--- config.mk ---
export PLATFORM = asap7
export DESIGN_NAME = shift_register
export DESIGN_NICKNAME = d
export VERILOG_FILES = /design/src/rtl/shift_register_pkg.sv /design/src/rtl/shift_stage.sv /design/src/rtl/shift_register.sv
export SDC_FILE = /design/constraint.sdc
export NUM_CORES = 1
export LEC_CHECK = 0
export BUFFER_PORTS_ARGS = -buffer_cell BUFx2_ASAP7_75t_R
export CAP_MARGIN = 5
export CORE_AREA = 1 1 5.1 5.3
export CORNER = TC
export CTS_BUF_LIST = BUFx8_ASAP7_75t_R BUFx16f_ASAP7_75t_R
export CTS_CLUSTER_SIZE = 28
export DETAILED_ROUTE_END_ITERATION = 8
export DIE_AREA = 0 0 6.1 6.3
export SKIP_LAST_GASP = 1
export SYNTH_ARGS = -nofsm -noshare
export SYNTH_HDL_FRONTEND = slang
export SYNTH_SLANG_ARGS = --single-unit
--- constraint.sdc ---
# times in ps, capacitances in fF
create_clock -name clk -period 350 [get_ports clk]
set_input_delay 52.5 -clock clk [delete_from_list [all_inputs] [get_ports clk]]
set_output_delay 52.5 -clock clk [all_outputs]
set_load 5 [all_outputs]
--- src/rtl/shift_register_pkg.sv ---
// Shared constants and helpers for the shift_register block.
//
// Contents:
//   MIN_DEPTH / MAX_DEPTH : legal bounds for the DEPTH parameter
//   depth_in_range()      : elaboration-time legality check for DEPTH
package shift_register_pkg;

  localparam int unsigned MIN_DEPTH = 1;
  localparam int unsigned MAX_DEPTH = 1024;

  function automatic bit depth_in_range(input int unsigned depth);
    return (depth >= MIN_DEPTH) && (depth <= MAX_DEPTH);
  endfunction

endpackage

--- src/rtl/shift_stage.sv ---
// One bit of the shift chain: a D flop with clock enable and an
// asynchronous, active-high clear.
//
// Ports:
//   clk : rising-edge clock
//   rst : asynchronous active-high clear (q -> 0 immediately)
//   en  : load d on the rising edge only when high; otherwise hold
//   d   : data in
//   q   : registered data out
module shift_stage (
  input  logic clk,
  input  logic rst,
  input  logic en,
  input  logic d,
  output logic q
);

  always_ff @(posedge clk or posedge rst) begin
    if (rst) begin
      q <= 1'b0;
    end else if (en) begin
      q <= d;
    end
  end

endmodule

--- src/rtl/shift_register.sv ---
// Serial-in / serial-out shift register with clock enable.
// A bit captured on SI at an enabled edge appears on SO after DEPTH-1
// further enabled edges; disabled edges freeze the whole chain.
//
// Parameters:
//   DEPTH : number of stages, 1..1024
//
// Ports:
//   clk   : sole clock, rising edge
//   rst   : asynchronous active-high reset, clears every stage
//   clken : shift enable, sampled on the rising edge
//   SI    : serial data in
//   SO    : serial data out, driven straight from the last stage flop
module shift_register
  import shift_register_pkg::*;
#(
  parameter int unsigned DEPTH = 8
) (
  input  logic clk,
  input  logic rst,
  input  logic clken,
  input  logic SI,
  output logic SO
);

  // Reject an out-of-range DEPTH while elaborating rather than building
  // a chain with zero (or an absurd number of) stages.
  if (!depth_in_range(DEPTH)) begin : g_depth_check
    $error("shift_register: DEPTH=%0d outside legal range", DEPTH);
  end

  // stage[0] is the input end, stage[DEPTH-1] drives SO.
  logic [DEPTH-1:0] stage;

  for (genvar gi = 0; gi < DEPTH; gi++) begin : g_stage
    if (gi == 0) begin : g_head
      shift_stage u_stage (
        .clk (clk),
        .rst (rst),
        .en  (clken),
        .d   (SI),
        .q   (stage[gi])
      );
    end else begin : g_body
      shift_stage u_stage (
        .clk (clk),
        .rst (rst),
        .en  (clken),
        .d   (stage[gi-1]),
        .q   (stage[gi])
      );
    end
  end

  // No logic between the last flop and the pin: SO has no
  // combinational path from SI or clken.
  assign SO = stage[DEPTH-1];

endmodule

==> Word-level counts from Yosys, hierarchy flattened <==
Index checks and enable logic that the tools add are counted.
{ "word_totals": {"word_cells": 8, "inputBits": 4, "ff_bits": 8, "output_inout_bits": 1} }

==> Logic depth before layout (Yosys ltp) <==
Gate-level depths: netlist of run 1.
{ "depth": {"ltp_word": 0, "depth_mapped": 4, "depth_no_buf": 3} }

==> Hierarchy <==
From an unflattened synthesis of run 1, not the netlist that was laid out.
{ "unflattened": {"cells_unflattened": 48, "hier_area_um2": 5.599} }
{ "by_module_without_submodules": {"columns": ["module", "cells_each", "area_each_um2", "instances", "seq_area_each_um2"], "rows": [
  ["shift_stage", 6, 0.700, 8, 0.379]
]} }

==> Least setup slack after synthesis of run 1 <==
No wires, ideal clock.
{ "synth_path": {"kind": "flip-flop to output port", "startpoint": "register g_stage[7].g_body.u_stage.q", "endpoint": "output SO", "n_path_buf": 0, "path_stages_with_launch": 2, "required_time_ps": 297.5, "arrival_ps": 81.7, "setup_slack_ps": 215.8, "cell_sequence": "DFFASRHQNx1 INVx1"} }
{ "synth_lines": {"columns": ["element", "line_no", "text"], "rows": [
  ["start: declaration", "shift_stage.sv:15", "output logic q"],
  ["start signal: assignment", "shift_stage.sv:20", "q <= 1'b0;"],
  ["start signal: assignment", "shift_stage.sv:22", "q <= d;"],
  ["end: declaration", "shift_register.sv:23", "output logic SO"]
]} }
No word-level cell between the ends.

==> Worst setup path after layout of run 1 <==
{ "layout_path": {"startpoint": "register g_stage[7].g_body.u_stage.q", "endpoint": "output SO"} }
No word-level cell between the ends.

==> key figures, run 1 <==
Synth
  – Prevailing post-synth register cell: DFFASRHQNx1_ASAP7_75t_R
  – Share of synthesized flip-flops with an asynchronous set or reset: between 90% and 100%
  – Cell variety after synth: 10
  – Cell taking the most area after synthesis: DFFASRHQNx1_ASAP7_75t_R
  – Syn Inst Count: 30
  – Per-instance average area after synthesis: ~0.18 sq um
  – Top cells by area in the synthesized netlist: DFFASRHQNx1_ASAP7_75t_R (57%), AOI21x1_ASAP7_75t_R (8.8%), OA21x2_ASAP7_75t_R (7.7%)
  – Ranking of synthesized cells by instance count: DFFASRHQNx1_ASAP7_75t_R (8), AND2x2_ASAP7_75t_R (4), AOI21x1_ASAP7_75t_R (4), OA21x2_ASAP7_75t_R (4), INVx1_ASAP7_75t_R (3)
  – Syn. warnings: 1
  – Fraction of synthesized cell area taken by the top area cell type: between 50% and 60%
  – Post-Synthesis Cell Area: 5.31 sq um
  – Register bit total from synthesis: 8
  – Top-count cell post-synth: DFFASRHQNx1_ASAP7_75t_R
  – Proportion of synthesized chip area in sequential cells: 57.1%

STA
  – Fin. Hold Viols: 0
  – Final setup violation count: 0
  – Setup TNS: 0 ps
  – Worst-Margin Slew: ~67 ps
  – Portion of the clock cycle consumed by the worst path in the final layout: between 50% and 60%
  – Worst Hold Margin: roughly 25 ps
  – Setup repair after global routing missed its margin: no
  – Crit path time final: between 150 and 200 ps
  – Final count of pins violating max slew: 0
  – Maximum operating frequency: 5220 MHz
  – Relative slew slack: between 70% and 80%
  – Final Skew: 0.405 ps

Setup path
  – Worst setup EP type: output pin
  – Required time of the critical path: between 200 and 300 ps
  – Critical Path Max Stage Delay: around 53 ps
  – Crit. Startpoint: g_stage[7].g_body.u_stage.q
  – Launching point of the worst reg2reg path: g_stage[0].g_head.u_stage.q
  – Kind of launch point of the worst setup path: flop
  – Maximum net fanout on the critical path: 2
  – WS Path Type: flop to output pin
  – CP max-delay cell: DFFASRHQNx1_ASAP7_75t_R
  – Endpoint of the most critical setup path: SO
  – Worst-path cell chain: INVx1 -> BUFx2
  – CP arrival: about 140 ps
  – Dominant delay contributor by cell family on the critical path: flip-flops
  – FF-to-FF setup slack: 221 ps
  – Total buffers and inverters traversed by the critical path: 2
  – Register-to-Register Path Depth: 2
  – Stages on the worst setup path: 2
  – RR Endpoint: g_stage[1].g_body.u_stage.q

Drt
  – Remaining antenna violation count after routing: 0
  – Top routing layer in use: M5
  – Drt initial violations: 0
  – Via Count: slightly below 300
  – Aggregate routed wire length: about 70 microns
  – Via density: about 4
  – M2 Routed Length: roughly 30 microns
  – Drc violations: 0
  – Count of TritonRoute iterations in the first routing pass: 1
  – WL/cell: 0.959 microns
  – M4 Routed Length: around 5 microns
  – M3 Wirelength: approximately 29 microns

Final layout
  – Count of filler cells inserted in the layout: 88
  – ANT cells: 0
  – Final instance count without filler cells: 73
  – Area growth from synthesis to final layout: 32.7%
  – Sequential standard cell area: 3.03 sq um
  – Share of layout cells above drive strength 1: 41.9%
  – Nets: around 50
  – Area occupied by multi-input gates: around 1.7 sq um

Power and ir drop
  – Pwr Density: about 12000 mW/mm^2
  – Leakage: around 4.6 nW
  – Largest vdd supply drop: ~0.0019 V

Global route
  – Number of global-route vias before repair: 276
  – Total grt overflow: 0
  – Total global routing track utilization: ~2.9%
  – Largest net degree at the start of global routing: 10
  – First-pass GRT wire length: 119 microns

Clocking
  – Clock tree from TritonCTS: done
  – Hold_buf cts: 0
  – H-tree levels: 1
  – Num Clock Sinks: 8
  – Clock latency on the worst-skew pair: about 41 ps
  – # resized after CTS: 0
  – Deepest clock path buffer count: 2
  – Root Driver: BUFx8_ASAP7_75t_R
  – Post-CTS setup buffer count: 0
  – Clock transition time at the flip-flop clock pins of the worst setup and hold paths: about 10 ps
  – Number of buffers added by the clock tree synthesis step: 3

Floorplanning
  – CORE AREA: around 16 sq um
  – Placement row count: 15
  – Die X: ~6.1 microns
  – Number of top-level pins: 5
  – Die H: roughly 6.3 microns
  – DIE AREA: ~38 sq um
  – Starting density of the core: about a third

Placement
  – Cell total after placement: 70
  – Input/output buffers: 4
  – Routability congestion estimate from global placement: around 0.47
  – Hpwl dp: 54.1 microns

Outcome
  – Result of the run: finished clean

Min path
  – Worst min path class: input port to asynchronous set/reset pin

Flow run
  – Max Cap Violations: 0
report_power, final:
part	leakage, nW	internal, W	switching (W)
combinational	2.29	0.00000487	0.00000606
sequential	1.56	0.0000293	0.00000259
clock	0.716	0.0000289	0.0000101
total	4.57	0.0000631	0.0000187
flip-flops by register name, indices dropped and copies added (netlist names):
| register | count |
|---|---|
| g_stage.g_body.u_stage.q | 7 |
| g_stage.g_head.u_stage.q | 1 |
metrics by stage:
stage	setup slack, ps	cell area (sq um)	total power, W	utilization (%)
detailed placement	189	6.52	0.0000434	39.7
CTS	157	7.04	0.0000824	42.9
floorplan	216	5.61	0.0000421	-
finish	158	7.04	0.0000818	42.9
global route	154	7.04	0.0000845	42.9
global placement	189	6.52	0.0000433	39.7
cells in the final DEF (no fill, tap or decap):
master	count
AND2x2_ASAP7_75t_R	4
BUFx8_ASAP7_75t_R	3
NAND2x2_ASAP7_75t_R	2
DFFASRHQNx1_ASAP7_75t_R	8
OA21x2_ASAP7_75t_R	4
INVx8_ASAP7_75t_R	1
BUFx2_ASAP7_75t_R	4
TIEHIx1_ASAP7_75t_R	8
NAND2x1_ASAP7_75t_R	2
AOI21x1_ASAP7_75t_R	4
INVx1_ASAP7_75t_R	3
final cells by class:
type                            count  share of cell area (%)
Tap cell                           30                    12.4
Inverter                            4                    3.93
Multi-Input combinational cell     16                    24.0
Sequential cell                     8                    43.1
Clock buffer                        3                    7.45
Tie cell                            8                    4.97
Timing Repair Buffer                4                    4.14
cell families (layout without fill, tap and decap cells):
| kind of cell | Yosys count | in the layout | synth area share [%] |
|---|---|---|---|
| and+or+nand+nor | 8 | 8 | 15.4 |
| AOI/OAI and AO/OA | 8 | 8 | 16.5 |
| other | 1 | 8 | 0.824 |
| buffers and inverters | 5 | 11 | 10.2 |
| DFF | 8 | 8 | 57.1 |
worst reg2reg max path, stage delays in order, from the launching register on:
cell and delay [ps]:
DFFASRHQNx1_ASAP7_75t_R 71, NAND2x1_ASAP7_75t_R 18, OA21x2_ASAP7_75t_R 23
worst min-delay path by stage:
| stage | from | to | slack [ps] | cells after the start |
|---|---|---|---|---|
| global route | rst | g_stage[1].g_body.u_stage.q | 27 | 2 |
| CTS | rst | g_stage[7].g_body.u_stage.q | 26 | 2 |
| finish | rst | g_stage[7].g_body.u_stage.q | 25 | 2 |
| detailed placement | g_stage[5].g_body.u_stage.q | g_stage[5].g_body.u_stage.q | 56 | 1 |
| floorplan | rst | g_stage[0].g_head.u_stage.q | 48 | 1 |
| global placement | g_stage[4].g_body.u_stage.q | g_stage[4].g_body.u_stage.q | 56 | 1 |
routing by layer:
| metal | vias up | global-route usage, % |
|---|---|---|
| M1 | 110 | - |
| M2 | 167 | 5.85 |
| M3 | 10 | 4.07 |
| M4 | 7 | 1.95 |
| M5 | 0 | 2.83 |
| M6 | 0 | 0 |
| M7 | - | 0 |
(Power assumes the default switching activity.)
==> run 2: changes to the inputs <==
--- a/config.mk
+++ b/config.mk
@@ -5,14 +5,14 @@
 export SDC_FILE = /design/constraint.sdc
 export NUM_CORES = 1
 export LEC_CHECK = 0
+export ABC_AREA = 1
 export BUFFER_PORTS_ARGS = -buffer_cell BUFx2_ASAP7_75t_R
 export CAP_MARGIN = 5
-export CORE_AREA = 1 1 5.1 5.3
+export CORE_UTILIZATION = 34
 export CORNER = TC
 export CTS_BUF_LIST = BUFx8_ASAP7_75t_R BUFx16f_ASAP7_75t_R
 export CTS_CLUSTER_SIZE = 28
 export DETAILED_ROUTE_END_ITERATION = 8
-export DIE_AREA = 0 0 6.1 6.3
 export SKIP_LAST_GASP = 1
 export SYNTH_ARGS = -nofsm -noshare
 export SYNTH_HDL_FRONTEND = slang
==> constraint.sdc (replaced) <==
# times in ps, capacitances in fF
create_clock -name clk -period 200 [get_ports clk]
set_input_delay 30 -clock clk [delete_from_list [all_inputs] [get_ports clk]]
set_output_delay 30 -clock clk [all_outputs]
set_load 5 [all_outputs]
==> key figures, run 2 <==
Setup path
  – Crit. Startpoint: g_stage[7].g_body.u_stage.q
  – Worst-path cell chain: INVx3 -> BUFx2
  – Worst setup EP type: output pin
  – Required time of the critical path: 170 ps
  – FF-to-FF setup slack: a little over 70 ps
  – CP max-delay cell: DFFASRHQNx1_ASAP7_75t_R
  – RR Endpoint: g_stage[4].g_body.u_stage.q
  – Register-to-Register Path Depth: 3
  – Launching point of the worst reg2reg path: g_stage[3].g_body.u_stage.q
  – WS Path Type: flop to output pin
  – Maximum net fanout on the critical path: 2
  – Kind of launch point of the worst setup path: flop
  – Critical Path Max Stage Delay: ~62 ps
  – Endpoint of the most critical setup path: SO
  – CP arrival: approximately 150 ps

Synth
  – Post-Synthesis Cell Area: between 6 and 7 sq um
  – Share of synthesized flip-flops with an asynchronous set or reset: 100%
  – Syn. warnings: 1
  – Prevailing post-synth register cell: DFFASRHQNx1_ASAP7_75t_R
  – Ranking of synthesized cells by instance count: NAND2x2_ASAP7_75t_R (14), DFFASRHQNx1_ASAP7_75t_R (8), INVx1_ASAP7_75t_R (8), NAND2x1_ASAP7_75t_R (8)
  – Largest family of logic cells by synthesized area: simple AND/OR/NAND/NOR gates
  – Simple-gate portion of the synthesized area: 40.1%
  – Register bit total from synthesis: 8
  – Cell variety after synth: 9
  – Adder and majority gate portion of the synthesized area: 0%
  – Proportion of synthesized chip area in sequential cells: 44.3%
  – Fraction of synthesized cell area in xor and xnor cells: 0%
  – Syn Inst Count: 43
  – Top cells by area in the synthesized netlist: DFFASRHQNx1_ASAP7_75t_R (44%), NAND2x2_ASAP7_75t_R (30%), NAND2x1_ASAP7_75t_R (10%)
  – Cell taking the most area after synthesis: DFFASRHQNx1_ASAP7_75t_R
  – Top-count cell post-synth: NAND2x2_ASAP7_75t_R
  – Per-instance average area after synthesis: 0.159 sq um
  – Compound-Gate Fraction of Synth Area: ~1.7%
  – Fraction of synthesized cell area taken by the top area cell type: between 40 and 50%

Clocking
  – Clock latency on the worst-skew pair: a little over 40 ps
  – Post-CTS setup buffer count: 0
  – H-tree levels: 1
  – Num Clock Sinks: 8
  – Deepest clock path buffer count: 2
  – Number of buffers added by the clock tree synthesis step: 3
  – Hold_buf cts: 0
  – Clock transition time at the flip-flop clock pins of the worst setup and hold paths: 10 ps
  – Clock tree from TritonCTS: done
  – Root Driver: BUFx8_ASAP7_75t_R
  – # resized after CTS: 0

Placement
  – Setup Slack @ Placement: between 50 and 60 ps
  – Hpwl dp: between 60 and 70 microns
  – Input/output buffers: 4
  – Routability congestion estimate from global placement: between 0.4 and 0.5

Power and ir drop
  – Sw Ratio: 29.3%
  – Clock power frac: between 40% and 50%
  – Part of the total power dissipated in combinational logic: 22.6%
  – Largest vdd supply drop: roughly 0.0038 V
  – Total power of the final layout: 0.000148 W
  – Internal power component: ~0.00010 W
  – Sequential group share of total power: between 30% and 40%
  – Leakage: 5.45 nW
  – Pwr Density: about 17000 mW/mm^2
  – Switching Power: approximately 0.000043 W

Final layout
  – Max reg flops: 7
  – Area growth from synthesis to final layout: 26.2%
  – Share of layout cells above drive strength 1: between 40% and 50%
  – Biggest regs: g_stage.g_body.u_stage.q: 7 flops, g_stage.g_head.u_stage.q: 1 flops
  – Register ranked first by flip-flop count: g_stage.g_body.u_stage.q
  – Area occupied by multi-input gates: ~2.9 sq um
  – Sequential standard cell area: between 3 and 4 sq um
  – Most frequent standard cell in the layout excluding fill and tap cells: NAND2x2_ASAP7_75t_R
  – ANT cells: 0
  – Count of filler cells inserted in the layout: about 110
  – Commonest cells after routing, fill and taps aside: NAND2x2_ASAP7_75t_R (14), INVx1_ASAP7_75t_R (8), NAND2x1_ASAP7_75t_R (8), DFFASRHQNx1_ASAP7_75t_R (8), TIEHIx1_ASAP7_75t_R (8)
  – Nets: 62

Floorplanning
  – Die X: ~6.5 microns
  – Die H: ~6.5 microns
  – Placement row count: 16
  – DIE AREA: between 40 and 50 sq um
  – Starting density of the core: around 36%
  – CORE AREA: between 15 and 20 sq um
  – Number of top-level pins: 5

STA
  – Relative slew slack: between 70 and 80%
  – Worst Hold Margin: about 3.3 ps
  – Setup TNS: 0 ps
  – Maximum operating frequency: roughly 5600 MHz
  – Final Skew: approximately 0.61 ps
  – Crit path time final: around 180 ps
  – Worst Slack Setup Final: around 23 ps
  – Fin. Hold Viols: 0
  – Portion of the clock cycle consumed by the worst path in the final layout: about nine tenths
  – Worst-Margin Slew: around 85 ps
  – Final count of pins violating max slew: 0
  – Setup repair after global routing missed its margin: no
  – Final setup violation count: 0

Drt
  – M4 Routed Length: 6 microns
  – Via density: roughly 3.9
  – M2 Routed Length: 36 microns
  – Via Count: between 300 and 400
  – Count of TritonRoute iterations in the first routing pass: 1
  – Drc violations: 0
  – WL/cell: just over 0.9 microns
  – Drt initial violations: 0
  – M3 Wirelength: 32 microns
  – Aggregate routed wire length: around 80 microns
  – Remaining antenna violation count after routing: 0

Global route
  – First-pass GRT wire length: roughly 140 microns
  – Total global routing track utilization: 2.92%
  – Number of global-route vias before repair: ~330
  – Total grt overflow: 0
  – Largest net degree at the start of global routing: 11

Flow run
  – Max Cap Violations: 0

Outcome
  – Result of the run: finished clean

Min path
  – Worst min path class: input port to asynchronous set/reset pin
-- run 2: power by group through the flow --
stage                     registers [W]  clock network (W)  logic [W]
after floorplan               0.0000467                  0  0.0000313
after global placement        0.0000469                  0  0.0000336
after detailed placement      0.0000470                  0  0.0000337
after CTS                     0.0000465          0.0000692  0.0000338
after global routing          0.0000468          0.0000715  0.0000353
final                         0.0000464          0.0000683  0.0000334
-- run 2: kinds of logic after synthesis --
| kind of cell | Yosys count |
|---|---|
| other | 1 |
| buffers and inverters | 11 |
| DFF | 8 |
| and+or+nand+nor | 22 |
| AOI/OAI and AO/OA | 1 |
-- run 2: how the worst min path moves through the flow --
stage / from / to / slack [ps] / cells after the start
global placement: rst / g_stage[7].g_body.u_stage.q / 48 / 2
finish: rst / g_stage[3].g_body.u_stage.q / 3 / 2
global route: rst / g_stage[3].g_body.u_stage.q / 6 / 2
CTS: rst / g_stage[3].g_body.u_stage.q / 4 / 2
floorplan: rst / g_stage[0].g_head.u_stage.q / 26 / 1
detailed placement: rst / g_stage[3].g_body.u_stage.q / 48 / 2
-- run 2: layer usage --
layer	GRT usage (%)	vias up	share of wire, %
M2	6.09	196	45
M6	0	0	0
M7	0	-	0
M1	-	136	-
M4	1.90	5	7.5
M5	2.77	0	5.0
M3	4.13	8	40
-- run 2: metrics by stage --
step | utilization [%] | cells | cell area [sq um]
2_1_floorplan | - | 50 | 7.14
3_3_place_gp | 42.4 | 85 | 8.11
3_5_place_dp | 42.4 | 85 | 8.11
4_1_cts | 45.1 | 88 | 8.63
5_1_grt | 45.1 | 88 | 8.63
6_report | 45.1 | 88 | 8.63
-- run 2: critical path: cells and delay by family, from the launching register on --
family,cells,cell delay [ps]
DFF,1,62
buffers and inverters,2,43
-- run 2: layout make-up --
class,count,area share (%)
inverter,10,7.43
sequential,8,35.1
multi-input combinational,23,33.1
clock buffer,3,6.08
tie,8,4.05
timing repair buffer,4,3.38
tap,32,10.8
==> run 3: changes to the inputs <==
--- a/config.mk
+++ b/config.mk
@@ -5,14 +5,15 @@
 export SDC_FILE = /design/constraint.sdc
 export NUM_CORES = 1
 export LEC_CHECK = 0
-export ABC_AREA = 1
+export ABC_AREA = 0
 export BUFFER_PORTS_ARGS = -buffer_cell BUFx2_ASAP7_75t_R
 export CAP_MARGIN = 5
-export CORE_UTILIZATION = 34
+export CORE_AREA = 1 1 5.1 5.3
 export CORNER = TC
 export CTS_BUF_LIST = BUFx8_ASAP7_75t_R BUFx16f_ASAP7_75t_R
 export CTS_CLUSTER_SIZE = 28
 export DETAILED_ROUTE_END_ITERATION = 8
+export DIE_AREA = 0 0 6.1 6.3
 export SKIP_LAST_GASP = 1
 export SYNTH_ARGS = -nofsm -noshare
 export SYNTH_HDL_FRONTEND = slang
==> key figures, run 3 (synthesized netlist as in run 1, its figures left out) <==
STA
  – Fin. Hold Viols: 0
  – Crit path time final: roughly 170 ps
  – Setup TNS: 0 ps
  – Final Skew: 0.666 ps
  – Final count of pins violating max slew: 0
  – Portion of the clock cycle consumed by the worst path in the final layout: between 80% and 90%
  – Maximum operating frequency: just under 6000 MHz
  – Relative slew slack: about four fifths
  – Final setup violation count: 0
  – Setup repair after global routing missed its margin: no
  – Worst-Margin Slew: 69.5 ps

Placement
  – Routability congestion estimate from global placement: ~0.47
  – DP Area: around 6.5 sq um
  – Input/output buffers: 4
  – Hpwl dp: approximately 53 microns

Clocking
  – H-tree levels: 1
  – Clock tree from TritonCTS: done
  – Num Clock Sinks: 8
  – Clock latency on the worst-skew pair: just over 40 ps
  – Root Driver: BUFx8_ASAP7_75t_R
  – Hold_buf cts: 0
  – Clock transition time at the flip-flop clock pins of the worst setup and hold paths: around 10 ps
  – # resized after CTS: 0
  – Post-CTS setup buffer count: 0
  – Deepest clock path buffer count: 2
  – Number of buffers added by the clock tree synthesis step: 3

Drt
  – Via Count: approximately 290
  – Aggregate routed wire length: just over 70 microns
  – Drc violations: 0
  – WL/cell: roughly 0.99 microns
  – Via density: just under 4
  – Count of TritonRoute iterations in the first routing pass: 3
  – Remaining antenna violation count after routing: 0
  – Drt initial violations: 6

Final layout
  – Final cell area excluding filler cells: slightly above 7 sq um
  – Area growth from synthesis to final layout: 32.7%
  – Commonest cells after routing, fill and taps aside: DFFASRHQNx1_ASAP7_75t_R (8), TIEHIx1_ASAP7_75t_R (8)
  – Share of layout cells above drive strength 1: a little over two fifths
  – Register ranked first by flip-flop count: g_stage.g_body.u_stage.q
  – Max reg flops: 7
  – Count of filler cells inserted in the layout: 96
  – Biggest regs: g_stage.g_body.u_stage.q: 7 flops, g_stage.g_head.u_stage.q: 1 flops
  – Final core occ: between 40% and 50%
  – Nets: slightly below 50
  – ANT cells: 0

Setup path
  – Total buffers and inverters traversed by the critical path: 2
  – Dominant delay contributor by cell family on the critical path: flip-flops
  – Required time of the critical path: around 170 ps
  – CP arrival: ~140 ps
  – Worst-path cell chain: INVx1 -> BUFx2
  – Maximum net fanout on the critical path: 2
  – Worst setup EP type: output pin
  – Kind of launch point of the worst setup path: flop
  – Critical Path Max Stage Delay: about 54 ps
  – WS Path Type: flop to output pin
  – CP max-delay cell: DFFASRHQNx1_ASAP7_75t_R

Power and ir drop
  – Total power of the final layout: between 0.0001 and 0.00015 W
  – Leakage: about 4.6 nW
  – Switching Power: around 0.000033 W
  – Largest vdd supply drop: approximately 0.0045 V
  – Clock power frac: between 40% and 50%
  – Pwr Density: 20300 mW/mm^2
  – Part of the total power dissipated in combinational logic: 13.4%
  – Sequential group share of total power: about two fifths
  – Sw Ratio: between 20% and 30%
  – Internal power component: between 0.0001 and 0.00015 W

Global route
  – Total global routing track utilization: 2.89%
  – First-pass GRT wire length: 127 microns
  – Largest net degree at the start of global routing: 10
  – Number of global-route vias before repair: ~290
  – Total grt overflow: 0

Min path
  – Worst min path class: input port to asynchronous set/reset pin

Floorplanning
  – DIE AREA: just under 40 sq um
  – Die H: 6.30 microns
  – CORE AREA: 16.4 sq um
  – Die X: 6.10 microns
  – Placement row count: 15
  – Number of top-level pins: 5
  – Starting density of the core: around 32%

Flow run
  – Max Cap Violations: 0

Outcome
  – Result of the run: finished clean
## run 3: path summary, 6_finish.rpt
check                                             from                     endpoint  slack [ps]  cells after the start
max                        g_stage[7].g_body.u_stage.q                           SO          31                      2
min                                                rst  g_stage[1].g_body.u_stage.q           3                      2
min reg2reg                g_stage[4].g_body.u_stage.q  g_stage[4].g_body.u_stage.q          56                      1
max in group asynchronous                          rst  g_stage[4].g_body.u_stage.q         182                      2
min in group clk                                    SI  g_stage[0].g_head.u_stage.q          13                      2
max reg2reg                g_stage[2].g_body.u_stage.q  g_stage[3].g_body.u_stage.q          71                      2
## run 3: stage by stage
step / setup WS, ps / hold WS (ps) / cells
global route: 26.9 / 5.37 / 73
CTS: 29.4 / 3.43 / 73
floorplan: 69.2 / 25.6 / 37
finish: 31.0 / 3.30 / 73
detailed placement: 59.9 / 46.8 / 70
global placement: 60.4 / 46.8 / 70
## run 3: area by class of cell
cell class / count / area, sq um / area share (%)
Clock buffer: 3 / 0.525 / 7.45
Inverter: 4 / 0.277 / 3.93
Multi-Input combinational cell: 16 / 1.69 / 24.0
Sequential cell: 8 / 3.03 / 43.1
Tap cell: 30 / 0.875 / 12.4
Tie cell: 8 / 0.350 / 4.97
Timing Repair Buffer: 4 / 0.292 / 4.14
## run 3: layer usage
| layer | GRT usage (%) | vias to the layer above | wire length [microns] |
|---|---|---|---|
| M1 | - | 110 | - |
| M4 | 2.18 | 5 | 7 |
| M3 | 4.39 | 14 | 33 |
| M5 | 1.63 | 0 | 2 |
| M2 | 6.46 | 160 | 28 |
| M7 | 0 | - | 0 |
| M6 | 0 | 0 | 0 |
## run 3: worst register-to-register path, stage delays in order (launching register included)
cell and delay (ps):
DFFASRHQNx1_ASAP7_75t_R 69, AND2x2_ASAP7_75t_R 30, AOI21x1_ASAP7_75t_R 11
## run 3: power groups by stage
stage / Sequential, W / Clock, W / Combinational [W]
6_report: 0.0000559 / 0.0000681 / 0.0000192
4_1_cts: 0.0000560 / 0.0000686 / 0.0000194
2_1_floorplan: 0.0000561 / 0 / 0.0000176
5_1_grt: 0.0000563 / 0.0000706 / 0.0000205
3_5_place_dp: 0.0000566 / 0 / 0.0000193
3_3_place_gp: 0.0000566 / 0 / 0.0000191
